`src/rtl/qick_xcom_rx.sv`:
```
//------------------------------------------------------------------------------
// qick_xcom_rx
//
// Single-channel XCOM link receiver. Recovers {op, id, data} frames from the
// ck/dt pair driven by a remote board's XCOM transmitter. Every transition of
// the remote ck (rising or falling) carries one bit, sampled from dt.
//
// Frame, MSB first: start bit (1), 8 header bits {op[3:0], id[3:0]}, then a
// payload whose length is chosen by op[1:0]: 00->0, 01->8, 10->16, 11->32.
//
// Ports
//   x_clk_i    link clock, all logic on its rising edge
//   x_rst_ni   asynchronous active-low reset
//   rx_en_i    receiver enable (synchronous to x_clk_i)
//   rx_ck_i    remote link clock (asynchronous)
//   rx_dt_i    remote link data (asynchronous)
//   rx_vld_o   one-cycle pulse, frame complete (op/id/dt valid from this cycle)
//   rx_op_o    received opcode, held until the next complete frame
//   rx_id_o    sender board id, held until the next complete frame
//   rx_dt_o    payload, right-aligned and zero-extended
//   rx_err_o   one-cycle pulse, frame aborted by inter-bit timeout
//   rx_busy_o  high while in HEADER or DATA
//   frm_cnt_o  count of good frames, wraps 255->0
//
// Handshake: there is no back-pressure. rx_vld_o is a single-cycle strobe and
// the consumer must take rx_op_o/rx_id_o/rx_dt_o in that cycle or later, before
// the next strobe; the values stay stable between strobes.
//------------------------------------------------------------------------------
`timescale 1ns/1ps

module qick_xcom_rx #(
   parameter int TOUT    = 255,  // inter-bit timeout in x_clk cycles (8..65535)
   parameter int SYNC_FF = 2     // synchronizer depth, 2 or 3
) (
   input  logic        x_clk_i,
   input  logic        x_rst_ni,
   input  logic        rx_en_i,
   input  logic        rx_ck_i,
   input  logic        rx_dt_i,
   output logic        rx_vld_o,
   output logic [3:0]  rx_op_o,
   output logic [3:0]  rx_id_o,
   output logic [31:0] rx_dt_o,
   output logic        rx_err_o,
   output logic        rx_busy_o,
   output logic [7:0]  frm_cnt_o
);

   localparam int TW = $clog2(TOUT + 1);
   // The counter reads i in the i-th cycle after an edge cycle, so seeing
   // TOUT-2 here means the count reaches TOUT-1 in the cycle the error shows.
   localparam logic [TW-1:0] TOUT_FIRE = TW'(TOUT - 2);

   typedef enum logic [1:0] {
      ST_IDLE   = 2'd0,
      ST_HEADER = 2'd1,
      ST_DATA   = 2'd2,
      ST_DONE   = 2'd3
   } state_t;

   state_t               state_q, state_d;
   logic [SYNC_FF-1:0]   ck_sync_q, ck_sync_d;
   logic [SYNC_FF-1:0]   dt_sync_q, dt_sync_d;
   logic                 ck_q, ck_d;
   logic [7:0]           hdr_q, hdr_d;
   logic [31:0]          sh_q, sh_d;
   logic [5:0]           bit_cnt_q, bit_cnt_d;
   logic [TW-1:0]        tout_q, tout_d;
   logic                 vld_q, vld_d;
   logic                 err_q, err_d;
   logic [3:0]           op_q, op_d;
   logic [3:0]           id_q, id_d;
   logic [31:0]          dat_q, dat_d;
   logic [7:0]           cnt_q, cnt_d;

   logic                 ck_s;
   logic                 rx_bit;
   logic                 rx_edge;
   logic                 frame_end;
   logic [5:0]           last_bit;

   assign ck_s    = ck_sync_q[SYNC_FF-1];
   assign rx_bit  = dt_sync_q[SYNC_FF-1];
   assign rx_edge = ck_s ^ ck_q;

   // Index of the final payload bit, from the latched header's op[1:0].
   always_comb begin
      case (hdr_q[5:4])
         2'b01:   last_bit = 6'd7;
         2'b10:   last_bit = 6'd15;
         default: last_bit = 6'd31;
      endcase
   end

   always_comb begin
      // Synchronizers run regardless of enable so that re-enabling never
      // sees a stale ck level as a false edge.
      ck_sync_d = {ck_sync_q[SYNC_FF-2:0], rx_ck_i};
      dt_sync_d = {dt_sync_q[SYNC_FF-2:0], rx_dt_i};
      ck_d      = ck_s;

      state_d   = state_q;
      hdr_d     = hdr_q;
      sh_d      = sh_q;
      bit_cnt_d = bit_cnt_q;
      tout_d    = tout_q;
      vld_d     = 1'b0;
      err_d     = 1'b0;
      op_d      = op_q;
      id_d      = id_q;
      dat_d     = dat_q;
      cnt_d     = cnt_q;
      frame_end = 1'b0;

      if (!rx_en_i) begin
         // Silent abort: no error pulse, edges ignored.
         state_d = ST_IDLE;
         tout_d  = '0;
      end else begin
         case (state_q)
            ST_IDLE: begin
               tout_d = '0;
               if (rx_edge && rx_bit) begin
                  state_d   = ST_HEADER;
                  bit_cnt_d = 6'd0;
                  hdr_d     = 8'd0;
                  sh_d      = 32'd0;
               end
            end

            ST_HEADER, ST_DATA: begin
               if (rx_edge) begin
                  tout_d    = TW'(1);
                  bit_cnt_d = bit_cnt_q + 6'd1;
                  if (state_q == ST_HEADER) begin
                     hdr_d = {hdr_q[6:0], rx_bit};
                     if (bit_cnt_q == 6'd7) begin
                        bit_cnt_d = 6'd0;
                        if (hdr_d[5:4] == 2'b00) begin
                           state_d   = ST_DONE;
                           frame_end = 1'b1;
                        end else begin
                           state_d = ST_DATA;
                        end
                     end
                  end else begin
                     sh_d = {sh_q[30:0], rx_bit};
                     if (bit_cnt_q == last_bit) begin
                        state_d   = ST_DONE;
                        frame_end = 1'b1;
                     end
                  end
               end else if (tout_q == TOUT_FIRE) begin
                  state_d = ST_IDLE;
                  err_d   = 1'b1;
                  tout_d  = '0;
               end else begin
                  tout_d = tout_q + TW'(1);
               end
            end

            // Edges landing here are dropped; the transmitter leaves a full
            // idle bit period between frames.
            ST_DONE: begin
               state_d = ST_IDLE;
               tout_d  = '0;
            end

            default: begin
               state_d = ST_IDLE;
               tout_d  = '0;
            end
         endcase
      end

      // Outputs load with the strobe so they are valid in the DONE cycle.
      // The shift register was cleared on HEADER entry, so short payloads
      // come out zero-extended.
      if (frame_end) begin
         vld_d = 1'b1;
         op_d  = hdr_d[7:4];
         id_d  = hdr_d[3:0];
         dat_d = sh_d;
         cnt_d = cnt_q + 8'd1;
      end
   end

   always_ff @(posedge x_clk_i or negedge x_rst_ni) begin
      if (!x_rst_ni) begin
         state_q   <= ST_IDLE;
         ck_sync_q <= '0;
         dt_sync_q <= '0;
         ck_q      <= 1'b0;
         hdr_q     <= 8'd0;
         sh_q      <= 32'd0;
         bit_cnt_q <= 6'd0;
         tout_q    <= '0;
         vld_q     <= 1'b0;
         err_q     <= 1'b0;
         op_q      <= 4'd0;
         id_q      <= 4'd0;
         dat_q     <= 32'd0;
         cnt_q     <= 8'd0;
      end else begin
         state_q   <= state_d;
         ck_sync_q <= ck_sync_d;
         dt_sync_q <= dt_sync_d;
         ck_q      <= ck_d;
         hdr_q     <= hdr_d;
         sh_q      <= sh_d;
         bit_cnt_q <= bit_cnt_d;
         tout_q    <= tout_d;
         vld_q     <= vld_d;
         err_q     <= err_d;
         op_q      <= op_d;
         id_q      <= id_d;
         dat_q     <= dat_d;
         cnt_q     <= cnt_d;
      end
   end

   assign rx_vld_o  = vld_q;
   assign rx_err_o  = err_q;
   assign rx_op_o   = op_q;
   assign rx_id_o   = id_q;
   assign rx_dt_o   = dat_q;
   assign frm_cnt_o = cnt_q;
   assign rx_busy_o = (state_q == ST_HEADER) || (state_q == ST_DATA);

endmodule
```
`config.mk`:
```
export PLATFORM = ihp-sg13g2
export DESIGN_NAME = qick_xcom_rx
export DESIGN_NICKNAME = d
export VERILOG_FILES = /design/src/rtl/qick_xcom_rx.sv
export SDC_FILE = /design/constraint.sdc
export NUM_CORES = 1
export LEC_CHECK = 0
export BUFFER_PORTS_ARGS = -buffer_cell sg13g2_buf_2
export CORE_AREA = 22 22 155 158
export CTS_BUF_LIST = sg13g2_buf_2
export CTS_CLUSTER_SIZE = 4
export DETAILED_ROUTE_END_ITERATION = 8
export DIE_AREA = 0 0 177 180
export GPL_TIMING_DRIVEN = 0
export PLACE_DENSITY = 0.71
export SLEW_MARGIN = 10
export SYNTH_ARGS = -nofsm -noshare
export SYNTH_HDL_FRONTEND = slang
export SYNTH_SLANG_ARGS = --single-unit
```
`constraint.sdc`:
```
create_clock -name x_clk_i -period 2.2 [get_ports x_clk_i]
set_input_delay 0.66 -clock x_clk_i [delete_from_list [all_inputs] [get_ports x_clk_i]]
set_output_delay 0.66 -clock x_clk_i [all_outputs]
set_load 0.05 [all_outputs]
```
# [Yosys cells after proc, flatten, opt, wreduce, memory -nomap -nowiden]
# Index checks and enable logic that the tools add are counted.
[classes] add_sub_neg=3 bitwise_logic=1 n_reduce_logical=9 n_eq_ne=14 mux=41
[ops] operator="two-way mux 32 bit" n=4
[ops] operator="one-hot mux 32 bit (2 select lines)" n=1
[ops] operator="two-way mux 8 bit" n=7
[ops] operator="one-hot mux 8 bit (2 select lines)" n=2
[ops] operator="two-way mux 6 bit" n=4
[ops] operator="adder 8 x 1 -> 8 bit (second input constant)" n=2
[ops] operator="two-way mux 2 bit" n=7
[ops] operator="two-way mux 1 bit" n=13
[ops] operator="one-hot mux 6 bit (2 select lines)" n=1
[ops] operator="inequality test 5 bit (second input constant)" n=2
[ops] operator="one-hot mux 5 bit (2 select lines)" n=1
[ops] operator="equality test 8 bit (second input constant)" n=1
[ops] operator="AND reduction 4 bit" n=2
[ops] operator="adder 6 x 1 -> 6 bit (second input constant)" n=1
[ops] operator="equality test 2 bit (second input constant)" n=3
[ops] operator="equality test 6 x 3 -> 1 bit (second input constant)" n=1
[ops] operator="equality test 6 bit" n=1
[ops] operator="one-hot mux 2 bit (3 select lines)" n=1
[ops] operator="equality test 2 x 1 -> 1 bit (second input constant)" n=2
[ops] operator="logical NOT 2 bit" n=2
[ops] operator="inequality test 2 bit (second input constant)" n=2
[ops] operator="inequality test 4 bit (second input constant)" n=1
[ops] operator="OR reduction 2 bit" n=2
[ops] operator="inequality test 3 bit (second input constant)" n=1
[ops] operator="4 further kinds" n=4
[word_totals] output_inout_bits=51 reg_bits=111 inputBits=5

# [Logic depth before layout (Yosys ltp)]
# Gate-level depths: netlist (run 1).
[depth] depth_word=9 ltp_mapped=8 ltp_nobuf=5

# [Worst setup path after synthesis (run 1)]
# OpenSTA, ideal clock, no wires.
[synth_path] path_type="flip-flop to flip-flop" startpoint="register state_q[0]" endpoint="register dat_q[0] (netlist: rx_dt_o[0])" arrival_time_ps=1558 setup_time_ps=123 path_stages_with_launch=7 path_slack_ps=519 t_required_ps=2077 path_cell_list="dfrbpq_1 -> buf_8 -> xor2_1 -> nand3_1 -> a21oi_2 -> buf_8 -> mux2_1"
[synth_via] elab_chain_len=5
[synth_rtl] item="start, declared" line_no="61" source="state_t state_q, state_d;"
[synth_rtl] item="start signal, assigned" line_no="205" source="state_q <= state_d;"
[synth_rtl] item="equality test 2 x 1 -> 1 bit" line_no="120, 135"
[synth_rtl] item="two-way mux 32 bit / two-way mux 1 bit (equally long branches)" line_no="135" source="if (state_q == ST_HEADER) begin"
[synth_rtl] item="two-way mux 32 bit / two-way mux 1 bit (equally long branches)" line_no="132" source="if (rx_edge) begin"
[synth_rtl] item="one-hot mux 32 bit (2 select lines) / two-way mux 1 bit (equally long branches)" line_no="120" source="case (state_q)"
[synth_rtl] item="two-way mux 32 bit / two-way mux 1 bit (equally long branches)" line_no="115" source="if (!rx_en_i) begin"
[synth_rtl] item="end signal, assigned" line_no="217" source="dat_q <= dat_d;"
[synth_rtl] item="end, declared" line_no="73" source="logic [31:0] dat_q, dat_d;"
# Parallel ways exist; a longest one is shown, timed or not.
# A chain may end at the register's enable or synchronous reset.

# [Worst setup path in the final report (run 1)]
[layout_path] startpoint="register state_q[1]" endpoint="output rx_busy_o"
[layout_via] elab_chain_len=2
[layout_rtl] item="equality test 2 x 1 -> 1 bit / equality test 2 bit (equally long branches)" line_no="228" source="assign rx_busy_o = (state_q == ST_HEADER) || (state_q == ST_DATA);"
[layout_rtl] item="logical OR 1 bit (*)" line_no="228"
[layout_rtl] item="end, declared" line_no="45" source="output logic rx_busy_o,"
# Mark *: on every way between the ends. The rest lies on a longest branch, timed or not.

==> flow_summary.json, run 1 <==
{
  "r2r_slack_ps": 290,
  "dieArea_um2": 31900,
  "slew_headroom": 0.886,
  "final_layout_size_suffix_gt1_frac": 0.161,
  "fin_skew_ps": 17.6,
  "tightest_slew_ps": 286,
  "cts.sinks": 111,
  "n_antenna_cell": 0,
  "peakVddDrop_uv": 4830,
  "synth_largest_area_cell": "dfrbpq_1",
  "dp_cells": 508,
  "gp_congestion": 0.515,
  "antenna_found_initial": 0,
  "ys_ff_latch": 111,
  "regArea_um2": 5440,
  "grt_pass1_wl_mm": 22.1,
  "htreeDepth": 4,
  "cp-start-kind": "flop",
  "end_kind": "output port",
  "fill_cells": 937,
  "clkTransAtPathRegs_ps": 90,
  "finalCritPeriodShare": 0.889,
  "mostFrequentLayoutCell": "dfrbpq_1",
  "violations": "fanout limit",
  "insertion_delay_ps": 360,
  "synth_top_area_frac": 0.632,
  "finalWirelength_mm": 13.9,
  "netlist_area_um2": 8600,
  "tritoncts": "built",
  "path_buf_inv": 3,
  "ctsLongestPathBuffers": 2,
  "rsz0062_at_grt": "no",
  "grt_use_total": 0.0601,
  "drv_fanout": 1,
  "leakage_nw": 549,
  "grt_max_degree": 17,
  "p_per_area_nw_per_um2": 403,
  "vias_per_cell": 6.00,
  "rows": 35,
  "initial_core_util": 0.491,
  "initialDrtViolationCount": 139,
  "hp-class": "reg2reg",
  "metal4_length_um": 270,
  "outcome": "finished with violations",
  "vias": 3170,
  "fin_nets": 534,
  "metal2_length_mm": 7.58,
  "synth_ff_type": "dfrbpq_1",
  "cpMaxStageDelayCell": "xor2_1",
  "syn_nets": 425,
  "nWellTaps": 0,
  "placed_area_um2": 9340,
  "post-cts-setup-buffers": 0,
  "setup_violations": 0,
  "numCtsBuffers": 17,
  "die_w_um": 177,
  "port_buffers": 55,
  "path_cells": "buf_8, buf_1, xor2_1, buf_2",
  "core-area_um2": 17500,
  "fin_crit_ps": 1960,
  "final_cell_count_no_fill": 528,
  "root_buffer": "buf_2",
  "synthCells": 420,
  "fin_area_um2": 9530,
  "drv_cap": 0,
  "firstDrtPassIters": 4,
  "max_stage_delay_ps": 270,
  "slew_violations": 0,
  "drc": 0,
  "grt_overflow": 0,
  "wl_metal3_mm": 6.07,
  "hold_ws_ps": 209,
  "syn_to_final_growth_pct": 10.8,
  "die_y_um": 180,
  "hold_depth": 0,
  "hold_viol_final": 0,
  "dpl.hpwl_mm": 10.6,
  "timing.fmax_mhz": 511,
  "synthTopCellsByArea": "dfrbpq_1 (63%), mux2_1 (8.2%), o21ai_1 (4.9%), nand2_1 (4.6%), xor2_1 (3.2%)",
  "crit_fanout": 8,
  "ys_warn_count": 1,
  "worst-path-stages": 4,
  "synth.distinct_cells": 29,
  "cts-resized-gates": 0,
  "critPathArrivalTime_ps": 1300,
  "avgSynthCellArea_um2": 20.5,
  "grt_pass1_vias": 3388,
  "ys_seq_area_frac": 0.632,
  "io_pins": 56,
  "drt-wirelength-per-cell_um": 26.4,
  "path_delay_family": "buffers and inverters",
  "multi_input_area_um2": 2680,
  "reg2regPathDepth": 9,
  "ant_nets": 0,
  "path_class": "reg2out",
  "holdBufCountCts": 0,
  "cp_data_required_time_ps": 1540,
  "final_cell_mix": "dfrbpq_1 (111), buf_2 (75), nand2_1 (55)"
}
kinds of logic (layout without fill, tap and decap cells):
family,after synthesis,count (layout),synth area share
compound gates,66,66,0.0738
buf+inv,64,172,0.0567
simple gates,116,116,0.113
flops,111,111,0.632
xor+xnor,22,22,0.0371
mux,41,41,0.0869
cell type report:
class | instances | area share
flip-flops and latches | 111 | 0.570
inverters | 44 | 0.0251
multi-input cells | 245 | 0.281
clock buffers | 17 | 0.0162
clock inverters | 1 | 0.000571
plain buffers | 20 | 0.0261
repair buffers | 90 | 0.0807
stage by stage:
stage / setup WS (ps) / setup TNS [ps] / total power [W] / util
floorplan: 519 / 0 / 0.00322 / -
global placement: -18.7 / -370 / 0.00333 / 0.519
detailed placement: -143 / -3720 / 0.00337 / 0.533
CTS: 57.9 / 0 / 0.00387 / 0.542
global route: 110 / 0 / 0.00397 / 0.544
finish: 244 / 0 / 0.00385 / 0.544
state kept, by name (all words and copies together) (netlist names):
name / flops
rx_dt_o: 32
sh_q: 32
frm_cnt_o: 8
hdr_q: 8
tout_q: 8
bit_cnt_q: 6
rx_id_o: 4
rx_op_o: 4
ck_sync_q: 2
dt_sync_q: 2
state_q: 2
ck_q: 1
rx_err_o: 1
rx_vld_o: 1
synth_stat cells (2+ instances only):
cell type	number
o21ai_1	46
mux2_2	2
and3_1	4
inv_1	44
nand2_1	55
and2_1	4
xnor2_1	3
buf_8	6
nor3_1	2
dfrbpq_1	111
and4_1	2
a22oi_1	2
a221oi_1	3
nand3_1	8
nor2_1	17
mux2_1	39
nor2b_1	5
buf_1	11
xor2_1	19
nand4_1	7
a21oi_1	11
nand2b_1	6
or3_1	3
buf_2	3
a21o_1	3
power breakdown:
group	switching (W)	internal, W	total (W)
logic	0.000261	0.000157	0.000418
clock network	0.000392	0.000153	0.000546
registers	0.0000538	0.00283	0.00288
path summary, 6_finish.rpt:
check | startpoint | endpoint
setup reg to reg | state_q[1]$_DFFE_PN0P_ | rx_dt_o[1]$_DFFE_PN0P_
min in group asynchronous | x_rst_ni | tout_q[4]$_DFF_PN0_
hold reg to reg | ck_sync_q[0]$_DFF_PN0_ | ck_sync_q[1]$_DFF_PN0_
setup / recovery | state_q[1]$_DFFE_PN0P_ | rx_busy_o
hold / removal | ck_sync_q[0]$_DFF_PN0_ | ck_sync_q[1]$_DFF_PN0_
max in group asynchronous | x_rst_ni | sh_q[4]$_DFF_PN0_
metal layers:
layer   part of all wire  vias to the layer above  global-route usage
Metal1                 -                     1686                   -
Metal3              0.44                       45              0.0944
Metal2              0.54                     1439               0.151
Metal4             0.019                        0             0.00139
Metal5                 0                        -                   0
Note: power is estimated with default switching activity, not from simulation.
==> inputs of run 2 (changes only) <==
==> config.mk (replaced) <==
export PLATFORM = ihp-sg13g2
export DESIGN_NAME = qick_xcom_rx
export DESIGN_NICKNAME = d
export VERILOG_FILES = /design/src/rtl/qick_xcom_rx.sv
export SDC_FILE = /design/constraint.sdc
export NUM_CORES = 1
export LEC_CHECK = 0
export ABC_AREA = 1
export BUFFER_PORTS_ARGS = -buffer_cell sg13g2_buf_2
export CORE_AREA = 22 22 131 188
export CTS_BUF_LIST = sg13g2_buf_2
export CTS_CLUSTER_SIZE = 4
export DETAILED_ROUTE_END_ITERATION = 8
export DIE_AREA = 0 0 153 210
export GPL_TIMING_DRIVEN = 1
export PLACE_DENSITY = 0.72
export SLEW_MARGIN = 10
export SYNTH_ARGS = -nofsm -noshare
export SYNTH_HDL_FRONTEND = slang
export SYNTH_SLANG_ARGS = --single-unit
==> run 2 against run 1 <==
The run still ends with fanout limit unresolved. Sequential share of layout area decreased by 0.22 points. Cell count increased by 20%. Fmax increased by 7.3%. Clock power decreased by 1%. Cell area increased by 0.38%. Count of clock-buffer cells in the layout unchanged. Die area increased by 0.85%.
==> flow_summary.json, run 2 <==
{
  "drt-wirelength-per-cell_um": 21.9,
  "path_class": "reg2out",
  "p_per_area_nw_per_um2": 419,
  "reg2regPathDepth": 10,
  "grt_overflow": 0,
  "finalPower_w": 0.00401,
  "root_buffer": "buf_2",
  "critPathArrivalTime_ps": 1160,
  "r2r_slack_ps": 690,
  "nWellTaps": 0,
  "hold_path_end": "dt_sync_q[1]$_DFF_PN0_",
  "synth_top_area_frac": 0.622,
  "grt_max_degree": 17,
  "vias_per_cell": 5.53,
  "final_layout_size_suffix_gt1_frac": 0.134,
  "slew_headroom": 0.866,
  "timing.fmax_mhz": 549,
  "synth_ff_type": "dfrbpq_1",
  "cts-resized-gates": 0,
  "tns_ps": 0,
  "yosysMostFrequentCell": "nand2_1",
  "p_comb_frac": 0.135,
  "share_seq_of_total_power": 0.730,
  "grt_use_total": 0.0619,
  "ctsLongestPathBuffers": 2,
  "tightest_slew_ps": 337,
  "synth.distinct_cells": 23,
  "htreeDepth": 4,
  "cp_data_required_time_ps": 1540,
  "fill_cells": 1009,
  "ys_ff_latch": 111,
  "rows": 43,
  "end_kind": "output port",
  "synth_mux_area_frac": 0,
  "die_w_um": 153,
  "io_pins": 56,
  "holdBufCountCts": 0,
  "die_y_um": 210,
  "port_buffers": 55,
  "clkTransAtPathRegs_ps": 80,
  "rsz0062_at_grt": "no",
  "fin_skew_ps": 13.5,
  "finalCritPeriodShare": 0.829,
  "dieArea_um2": 32100,
  "hold_ws_ps": 203,
  "swShare": 0.209,
  "fin_nets": 639,
  "dp_cells": 615,
  "groute.layer.metal2.usage": 0.162,
  "drc": 0,
  "busiest_layer": "Metal2",
  "numCtsBuffers": 17,
  "multi_input_area_um2": 2990,
  "syn_to_final_growth_pct": 9.51,
  "p_int_w": 0.00317,
  "final_cell_mix": "nand2_1 (299), dfrbpq_1 (111), buf_2 (79)",
  "antenna_found_initial": 0,
  "hp-start": "dt_sync_q[0]$_DFF_PN0_",
  "gr-usage-metal3": 0.0933,
  "hp-class": "reg2reg",
  "leakage_nw": 539,
  "synthXorXnorAreaFrac": 0.0249,
  "mostFrequentLayoutCell": "nand2_1",
  "r2r-end": "rx_dt_o[7]$_DFFE_PN0P_",
  "hold_depth": 0,
  "cp-start-kind": "flop",
  "worstReg2RegStart": "state_q[0]$_DFFE_PN0P_",
  "insertion_delay_ps": 360,
  "drv_fanout": 1,
  "synthTopCellsByArea": "dfrbpq_1 (62%), nand2_1 (25%), xnor2_1 (1.8%), nor2_1 (1.7%), inv_1 (1.2%)",
  "ys_warn_count": 1,
  "regArea_um2": 5440,
  "netlist_area_um2": 8740,
  "drv_cap": 0,
  "setup_violations": 0,
  "power_frac_clock": 0.135,
  "syn_nets": 535,
  "dpl.hpwl_mm": 10.8,
  "fin_area_um2": 9570,
  "finalWirelength_mm": 13.9,
  "n_antenna_cell": 0,
  "synth_largest_area_cell": "dfrbpq_1",
  "firstDrtPassIters": 4,
  "crit_fanout": 7,
  "initialDrtViolationCount": 97,
  "core-area_um2": 17600,
  "final_cell_count_no_fill": 633,
  "synthCells": 530,
  "synth_comb_area_leader": "simple AND/OR/NAND/NOR gates",
  "avgSynthCellArea_um2": 16.5,
  "ant_nets": 0,
  "p_switching_w": 0.000839,
  "ys_seq_area_frac": 0.622,
  "grt_util_metal4": 0,
  "grt_pass1_wl_mm": 22.9,
  "gp_congestion": 0.508,
  "post-cts-setup-buffers": 0,
  "violations": "fanout limit",
  "grt_pass1_vias": 3667,
  "outcome": "finished with violations",
  "synthSimpleGateAreaFrac": 0.301,
  "hold_viol_final": 0,
  "initial_core_util": 0.496,
  "cts.sinks": 111,
  "vias": 3503,
  "fin_crit_ps": 1820,
  "synth_common_cells": "nand2_1 (299), dfrbpq_1 (111), nor2_1 (21), inv_1 (20), xnor2_1 (11)",
  "slew_violations": 0,
  "tritoncts": "built",
  "peakVddDrop_uv": 5090,
  "synth_compound_area_frac": 0.0164,
  "placed_area_um2": 9410
}
-- run 2: cell types whose count changed after synthesis, sizes merged, moves of 10 or more --
cell	delta
nor3	+10
xor2	-15
o21ai	-39
mux2	-41
inv	-24
nand2	+245
-- run 2: kinds of logic (layout without fill, tap and decap cells) --
kind of cell    Yosys count  after routing
compound gates           15             15
simple gates            352            352
flops                   111            111
xor+xnor                 15             15
buf+inv                  37            140
-- run 2: stage by stage --
| step | utilization | setup slack (ps) |
|---|---|---|
| global placement | 0.534 | 304 |
| detailed placement | 0.534 | 250 |
| finish | 0.543 | 377 |
| floorplan | - | 642 |
| CTS | 0.543 | 337 |
| global route | 0.543 | 180 |
-- run 2: worst max-delay path, stage by stage, from the launching register on --
cell and delay, ps:
dfrbpq_1 270, nand2_1 230, nand2_1 130, buf_2 180
-- run 2: power groups by stage --
stage               Combinational, W  Clock (W)  Sequential [W]
detailed placement          0.000546          0         0.00299
global placement            0.000532          0         0.00299
CTS                         0.000548   0.000565         0.00293
floorplan                   0.000302          0         0.00305
global route                0.000604   0.000632         0.00293
finish                      0.000540   0.000540         0.00293
-- run 2: layout make-up --
cell class	count	area share
Sequential cell	111	0.568
Multi-Input combinational cell	382	0.313
Timing Repair Buffer	102	0.0908
Clock buffer	17	0.0161
Inverter	20	0.0114
Clock inverter	1	0.000569
-- run 2: worst max-delay path by stage --
stage	cells after the start	from	endpoint
5_1_grt	3	state_q[0]$_DFFE_PN0P_	rx_busy_o
3_5_place_dp	11	rx_en_i	rx_dt_o[5]$_DFFE_PN0P_
2_1_floorplan	11	rx_en_i	frm_cnt_o[4]$_DFFE_PN0P_
4_1_cts	3	state_q[0]$_DFFE_PN0P_	rx_busy_o
6_report	3	state_q[0]$_DFFE_PN0P_	rx_busy_o
3_3_place_gp	11	rx_en_i	rx_dt_o[12]$_DFFE_PN0P_
-- run 2: per-layer routing --
layer	vias to the layer above	wire, um
Metal1	1921	-
Metal2	1539	7780
Metal3	43	5850
Metal4	0	249
Metal5	-	0
